<file path="src/rtl/instruction_fetch_unit_pkg.sv">
// instruction_fetch_unit_pkg: shared data width, NOP encoding and fetch queue entry type.
package instruction_fetch_unit_pkg;
   localparam int DATA_WIDTH = 32;
   localparam logic [DATA_WIDTH-1:0] NOP_INSTR = 32'h0000_0013;
   typedef struct packed {
      logic [DATA_WIDTH-1:0] pc;
      logic [DATA_WIDTH-1:0] instr;
      logic                  filled;
   } fetch_entry_t;
endpackage

</file>
<file path="src/rtl/fetch_queue.sv">
// fetch_queue: in-order buffer of fetch entries; allocated at request, filled by responses, popped by decode.
module fetch_queue
   import instruction_fetch_unit_pkg::*;
#(
   parameter int DEPTH = 2,
   localparam int PW = $clog2(DEPTH)
) (
   input  logic                  clk,
   input  logic                  rst_n,
   input  logic                  flush,
   input  logic                  alloc,
   input  logic [DATA_WIDTH-1:0] alloc_pc,
   input  logic                  fill,
   input  logic [DATA_WIDTH-1:0] fill_data,
   input  logic                  pop,
   output logic                  full,
   output fetch_entry_t          head,
   output logic [PW:0]           unfilled
);
   fetch_entry_t q [DEPTH];
   logic [PW:0] rd_ptr, wr_ptr, fill_ptr;
   assign full = (wr_ptr - rd_ptr) == (PW+1)'(DEPTH);
   assign unfilled = wr_ptr - fill_ptr;
   always_comb begin
      head = q[rd_ptr[PW-1:0]];
      head.filled = head.filled && (rd_ptr != wr_ptr);
   end
   always_ff @(posedge clk) begin
      if (alloc) q[wr_ptr[PW-1:0]] <= '{pc: alloc_pc, instr: NOP_INSTR, filled: 1'b0};
      if (fill) begin
         q[fill_ptr[PW-1:0]].instr  <= fill_data;
         q[fill_ptr[PW-1:0]].filled <= 1'b1;
      end
   end
   always_ff @(posedge clk or negedge rst_n) begin
      if (!rst_n) begin
         rd_ptr   <= '0;
         wr_ptr   <= '0;
         fill_ptr <= '0;
      end else if (flush) begin
         rd_ptr   <= '0;
         wr_ptr   <= '0;
         fill_ptr <= '0;
      end else begin
         if (alloc) wr_ptr <= wr_ptr + 1'b1;
         if (fill) fill_ptr <= fill_ptr + 1'b1;
         if (pop) rd_ptr <= rd_ptr + 1'b1;
      end
   end
endmodule

</file>
<file path="src/rtl/instruction_fetch_unit.sv">
// instruction_fetch_unit: PC register, imem request/response handshake and redirect flushing around fetch_queue.
module instruction_fetch_unit
   import instruction_fetch_unit_pkg::*;
#(
   parameter logic [DATA_WIDTH-1:0] RESET_PC = 32'h0000_0000,
   parameter int DEPTH = 2
) (
   input  logic                  clk,
   input  logic                  rst_n,
   output logic                  imem_req_valid_o,
   input  logic                  imem_req_ready_i,
   output logic [DATA_WIDTH-1:0] imem_addr_o,
   input  logic                  imem_rsp_valid_i,
   input  logic [DATA_WIDTH-1:0] imem_rsp_data_i,
   input  logic                  redirect_valid_i,
   input  logic [DATA_WIDTH-1:0] redirect_pc_i,
   output logic                  instr_valid_o,
   input  logic                  instr_ready_i,
   output logic [DATA_WIDTH-1:0] instruction_o,
   output logic [DATA_WIDTH-1:0] pc_o
);
   localparam int PW = $clog2(DEPTH);
   localparam int CW = PW + 4;
   logic [DATA_WIDTH-1:0] fetch_pc;
   logic [CW-1:0] discard;
   logic full, req_fire, drop, fill;
   logic [PW:0] unfilled;
   fetch_entry_t head;
   assign imem_req_valid_o = rst_n && !full && !redirect_valid_i;
   assign req_fire = imem_req_valid_o && imem_req_ready_i;
   assign drop = imem_rsp_valid_i && discard != '0;
   assign fill = imem_rsp_valid_i && discard == '0 && !redirect_valid_i;
   assign imem_addr_o = fetch_pc;
   assign instr_valid_o = head.filled && !redirect_valid_i;
   assign instruction_o = instr_valid_o ? head.instr : NOP_INSTR;
   assign pc_o = instr_valid_o ? head.pc : '0;
   fetch_queue #(.DEPTH(DEPTH)) u_queue (
      .clk       (clk),
      .rst_n     (rst_n),
      .flush     (redirect_valid_i),
      .alloc     (req_fire),
      .alloc_pc  (fetch_pc),
      .fill      (fill),
      .fill_data (imem_rsp_data_i),
      .pop       (instr_valid_o && instr_ready_i),
      .full      (full),
      .head      (head),
      .unfilled  (unfilled)
   );
   // A response arriving with a redirect is dropped, consuming one of the words now owed.
   always_ff @(posedge clk or negedge rst_n) begin
      if (!rst_n) begin
         fetch_pc <= RESET_PC;
         discard  <= '0;
      end else begin
         if (redirect_valid_i) fetch_pc <= redirect_pc_i & ~DATA_WIDTH'(3);
         else if (req_fire) fetch_pc <= fetch_pc + DATA_WIDTH'(4);
         if (redirect_valid_i) discard <= discard + CW'(unfilled) - CW'(imem_rsp_valid_i);
         else if (drop) discard <= discard - 1'b1;
      end
   end
   assert property (@(posedge clk) disable iff (!rst_n)
      !(imem_rsp_valid_i && discard == '0 && unfilled == '0));
endmodule

</file>
<file path="config.mk">
export PLATFORM = ihp-sg13g2
export DESIGN_NAME = instruction_fetch_unit
export DESIGN_NICKNAME = d
export VERILOG_FILES = /design/src/rtl/instruction_fetch_unit_pkg.sv /design/src/rtl/fetch_queue.sv /design/src/rtl/instruction_fetch_unit.sv
export SDC_FILE = /design/constraint.sdc
export NUM_CORES = 1
export LEC_CHECK = 0
export ABC_AREA = 1
export BUFFER_PORTS_ARGS = -buffer_cell sg13g2_buf_2
export CAP_MARGIN = 20
export CORE_ASPECT_RATIO = 0.75
export CORE_MARGIN = 24
export CORE_UTILIZATION = 30
export DETAILED_ROUTE_END_ITERATION = 8
export SYNTH_ARGS = -nofsm -noshare
export SYNTH_HDL_FRONTEND = slang
export SYNTH_HIERARCHICAL = 1
export SYNTH_SLANG_ARGS = --single-unit
</file>
<file path="constraint.sdc">
create_clock -name clk -period 6.7 [get_ports clk]
set_input_delay 1.005 -clock clk [delete_from_list [all_inputs] [get_ports clk]]
set_output_delay 1.005 -clock clk [all_outputs]
set_load 0.01 [all_outputs]
</file>
==> results.toml, run 1 <==
[timing]
finalSetupTns_ns = 0
rsz0062_at_grt = "false"
hold_viol = 0
finalCritPeriodShare = 0.503
period_needed_ns = 3.37
layout_setup_ws_ns = 3.33
holdWs_ns = 0.287
worst_pin_slew_ns = 0.320
finalClockSkew_ns = 0.00624
setup_viol = 0
drv_fanout = 1
fmax_mhz = 297
maxSlewViolCount = 0
slew_headroom = 0.872

[layout]
drive_gt1_frac = 0.166
fin_cells = 1386
final_nets = 1447
fin_area_um2 = 19800
antenna_cells = 0
num-fill-cells = 3399
area_growth_syn_to_layout_pct = 24.1
post-route-util = 0.378

[grt]
grt_pass1_wl_um = 54600
track_usage = 0.0601
grt_pass1_vias = 7861
grt_max_degree = 17
grt_overflow_total = 0
antenna_found_initial = 0

[hold_path]
min_path_type = "reg -> reg"

[clock_network]
postCtsSetupBuffers = 0
cts-resized-gates = 0
cts_tree = "done"
htreeDepth = 5
clock_path_buffers = 3
cts_buffers = 49
cts_num_sinks = 171
clk_latency_ns = 0.37
ctsHoldBuffers = 0
cts.clk_slew.worst_paths_ns = 0.03
root_buffer = "buf_8"

[place]
port_buffers = 163
dp_hpwl_um = 28500
dp.cells = 1326
dpl-instance-area_um2 = 18200
place_ws_ns = 3.46
gp_congestion = 0.496

[synthesis]
synthTopCellsByCount = "183 x nand2_1, 171 x dfrbpq_1, 128 x o21ai_1"
syn-mean-instance-area_um2 = 15.9
yosysSeqAreaShare = 0.526
synth_top_area_share = 0.526
yosysTopAreaCell = "dfrbpq_1"
ys.flop_type = "dfrbpq_1"
ys_types = 30
ys_ff_latch = 171
syn_area_um2 = 15900
synth_most_common_cell = "nand2_1"
ys_warn_count = 4
synth_area_leaders = "dfrbpq_1 53%, nand2_1 8.3%, o21ai_1 7.3%"
syn_inst = 1005

[floorplanning]
die_area_um2 = 77800
num_rows = 52
io_pins = 168
die_h_um = 248
core_area_um2 = 52300
die_w_um = 314
tap_cells = 0
initial_core_util = 0.305

[power_and_ir_drop]
peakVddDrop_uv = 4210
power.leakage_nw = 2120
totalPowerFinal_mw = 3.17
pwr_density_cell_nw_per_um2 = 160

[routing]
drt-initial-drc-count = 296
wl_metal4_um = 663
postRouteAntennaNets = 0
via_per_inst = 5.32
wl_metal3_um = 15100
vias = 7371
highest_layer = "Metal5"
wl_metal2_um = 19900
wl_um = 35700
dr.pass1.iters = 4
drc_errors = 0
wl_per_cell_um = 25.8

[status]
outcome = "finished, violations left"
violations = "fanout limit"

[worst_setup_path]
critPathRequiredTime_ns = 5.69
setup.worst_path.class = "reg -> out"
critPathArrivalTime_ns = 2.36
setup.worst_path.start = "u_queue/rd_ptr[0]"
reg2regPathDepth = 14
reg2reg_to = "imem_addr_o[29]"
r2r_slack_ns = 3.78
reg2reg_from = "imem_addr_o[2]"
worstPathMaxFanout = 8
endpoint = "instruction_o[23]"
startpoint_type = "register"
cp-end-kind = "primary output"

[flow_run]
maxCapViolCount = 0
[cells by family (layout without fill, tap and decap cells)]
kind of cell | Yosys count | after routing | synth area share
AOI/OAI and AO/OA | 200 | 200 | 0.117
DFF | 171 | 171 | 0.526
xor gates and xnor gates | 25 | 25 | 0.0228
other | 2 | 134 | 0.000911
and+or+nand+nor | 412 | 412 | 0.210
buffers and inverters | 160 | 409 | 0.0835
muxes | 35 | 35 | 0.0399
[final cells by class]
class	count	area, µm²	share of cell area
tie cells	134	973	0.0492
clock inverters	11	59.9	0.00303
multi-input cells	672	6210	0.314
inverters	99	544	0.0275
flip-flops and latches	171	8380	0.423
repair buffers	250	2110	0.107
clock buffers	49	1500	0.0760
[sequential cells by signal, indices dropped and copies added, names as in the netlist]
name,count
imem_addr_o,30
discard,5
u_queue/q,130
u_queue/wr_ptr,2
u_queue/rd_ptr,2
u_queue/fill_ptr,2
[layout by cell type, fill, tap and decap left out]
cell type and instances:
a21o_1 2, a21oi_1 43, a22oi_1 27, and2_1 4, and3_1 1, buf_1 87, buf_16 16, buf_2 163
buf_8 33, dfrbpq_1 171, inv_1 107, inv_2 3, mux2_1 35, nand2_1 183, nand2_2 8, nand2b_1 13
nand2b_2 1, nand3_1 38, nand4_1 5, nor2_1 69, nor2_2 2, nor2b_1 73, nor3_1 11, nor3_2 4
o21ai_1 128, tiehi 130, tielo 4, xnor2_1 18, xor2_1 7
[power breakdown]
part / internal [mW] / total, mW / switching, mW
clock network: 0.713 / 1.06 / 0.349
registers: 1.65 / 1.73 / 0.0763
logic: 0.183 / 0.375 / 0.192
[how the worst min path moves through the flow]
stage	to	from	depth (start not counted)	slack, ns
after CTS	u_queue/q[1][62]	u_queue/q[1][62]	2	0.29
after global placement	u_queue/q[1][57]	u_queue/q[1][57]	2	0.28
after detailed placement	u_queue/q[0][52]	u_queue/q[0][52]	2	0.28
final	u_queue/q[0][41]	u_queue/q[0][41]	2	0.29
after floorplan	u_queue/q[0][44]	u_queue/q[0][44]	2	0.27
after global routing	u_queue/q[0][49]	u_queue/q[0][49]	2	0.30
[worst max-delay path, stage by stage, from the launching register on]
cell      delay (ns)
dfrbpq_1        0.21
buf_1           0.24
buf_1           0.22
nand2_1         0.08
nor2b_1         0.09
a21oi_1         0.07
nand2_1         0.23
buf_1           0.20
buf_1           0.16
buf_1           0.16
buf_1           0.15
nor2b_1         0.08
buf_2           0.10
[layer usage]
metal,GRT usage,up-vias
Metal1,-,3992
Metal2,0.151,3282
Metal3,0.0946,95
Metal4,0,2
Metal5,0,-
Note: power is estimated with default switching activity, not from simulation.
==> inputs of run 2 (changes only) <==
- clock period: 6.7 -> 3.2 ns (I/O delays scaled with it)
==> results.toml, run 2 (synthesized netlist as in run 1, its figures left out) <==
[clock_network]
clock_path_buffers = 3
cts-resized-gates = 0
cts_buffers = 49
htreeDepth = 5
clk_latency_ns = 0.38
cts_num_sinks = 171
root_buffer = "buf_8"
ctsHoldBuffers = 0
postCtsSetupBuffers = 0
cts_tree = "done"
cts.clk_slew.worst_paths_ns = 0.03

[layout]
drive_gt1_frac = 0.166
final_common_cell = "nand2_1"
area_growth_syn_to_layout_pct = 24.4
largest_reg_flops = 130
final_cell_mix = "183 x nand2_1, 171 x dfrbpq_1, 164 x buf_2"
antenna_cells = 0
final_nets = 1453
fin_cells = 1392

[timing]
maxSlewViolCount = 0
finalCritPeriodShare = 0.873
rsz0062_at_grt = "false"
hold_viol = 0
slew_headroom = 0.869
drv_fanout = 1
period_needed_ns = 2.79
layout_setup_ws_ns = 0.406
fmax_mhz = 358
worst_pin_slew_ns = 0.330
setup_viol = 0
holdWs_ns = 0.273
finalClockSkew_ns = 0.0102
finalSetupTns_ns = 0

[grt]
grt_max_degree = 17
track_usage = 0.0614
grt_pass1_wl_um = 55400
antenna_found_initial = 0
grt_pass1_vias = 7898
grt_overflow_total = 0

[floorplanning]
core_area_um2 = 52300
die_h_um = 248
io_pins = 168
num_rows = 52
die_w_um = 314
die_area_um2 = 77800
tap_cells = 0
initial_core_util = 0.305

[place]
dp_hpwl_um = 28900
place_ws_ns = 0.479
dp.cells = 1332
port_buffers = 163
gp_congestion = 0.495

[routing]
postRouteAntennaNets = 0
wl_metal3_um = 15200
wl_per_cell_um = 25.9
drt-initial-drc-count = 494
wl_metal2_um = 19800
via_per_inst = 5.39
wl_metal4_um = 1080
dr.pass1.iters = 4
wl_um = 36000
drc_errors = 0
vias = 7499

[status]
violations = "fanout limit"
outcome = "finished, violations left"

[worst_setup_path]
setup.worst_path.class = "reg -> reg"
r2r_slack_ns = 0.41
startpoint_type = "register"
cp_slowest_cell = "nand4_1"
cp-end-kind = "register"
critPathTopFamily = "simple AND/OR/NAND/NOR gates"
worstPathMaxFanout = 6
reg2reg_from = "imem_addr_o[2]"
reg2regPathDepth = 14
critPathArrivalTime_ns = 3.05
reg2reg_to = "imem_addr_o[31]"
max_stage_delay_ns = 0.30
crit_path_cell_trace = "nand2_2 > nor2_2 > nand4_1 > nor3_2 > nand4_1 > nor3_2 > nand4_1 > nor3_2 > nand4_1 > nor3_2 > nand3_1 > nand2b_2 > nand3_1 > nand2_1"
critPathRequiredTime_ns = 3.45
path_buf_inv = 0

[power_and_ir_drop]
pwr_density_cell_nw_per_um2 = 335
peakVddDrop_uv = 3200
power.leakage_nw = 2130

[hold_path]
worstHoldStart = "imem_rsp_data_i[20]"
hold-path-endpoint = "u_queue/q[1][21]"
min_path_type = "in -> reg"
holdPathStages = 3

[flow_run]
maxCapViolCount = 0
run 2: changes by cell type in the layout (fill, tap and decap cells not counted):
cell,previous run,this run
buf_2,163,164
buf_1,87,92
run 2: power by group:
part | switching, mW | total (mW) | internal [mW]
Clock | 0.726 | 2.22 | 1.49
Sequential | 0.161 | 3.62 | 3.46
Combinational | 0.405 | 0.789 | 0.384
Total | 1.29 | 6.63 | 5.34
run 2: stage by stage:
step                area (µm²)   util  power [mW]
floorplan                16900      -        4.18
global placement         18300  0.349        4.40
detailed placement       18300  0.349        4.43
CTS                      19800  0.379        6.68
global route             19800  0.379        6.92
finish                   19800  0.379        6.63
run 2: cell type report:
cell class              count  area (µm²)
repair buffers            256        2160
flip-flops and latches    171        8380
clock buffers              49        1500
inverters                  99         544
clock inverters            11        59.9
multi-input cells         672        6210
tie cells                 134         973
fillers                  3358       32400
run 2: worst min-delay path: stages:
cell and delay, ns:
buf_2 0.06, nand2_1 0.04, o21ai_1 0.04
run 2: worst max-delay path by stage:
stage,start,endpoint,depth (start not counted)
2_1_floorplan,imem_addr_o[3],imem_addr_o[31],14
6_report,imem_addr_o[2],imem_addr_o[31],14
4_1_cts,u_queue/rd_ptr[0],pc_o[17],8
3_5_place_dp,imem_addr_o[2],imem_addr_o[31],14
5_1_grt,imem_addr_o[2],imem_addr_o[30],14
3_3_place_gp,imem_addr_o[2],imem_addr_o[29],14
run 2: routing by layer:
layer / track usage / part of all wire / up-vias
Metal5: 0 / 0 / -
Metal4: 0.00192 / 0.030 / 0
Metal3: 0.0963 / 0.42 / 124
Metal2: 0.153 / 0.55 / 3369
Metal1: - / - / 4006
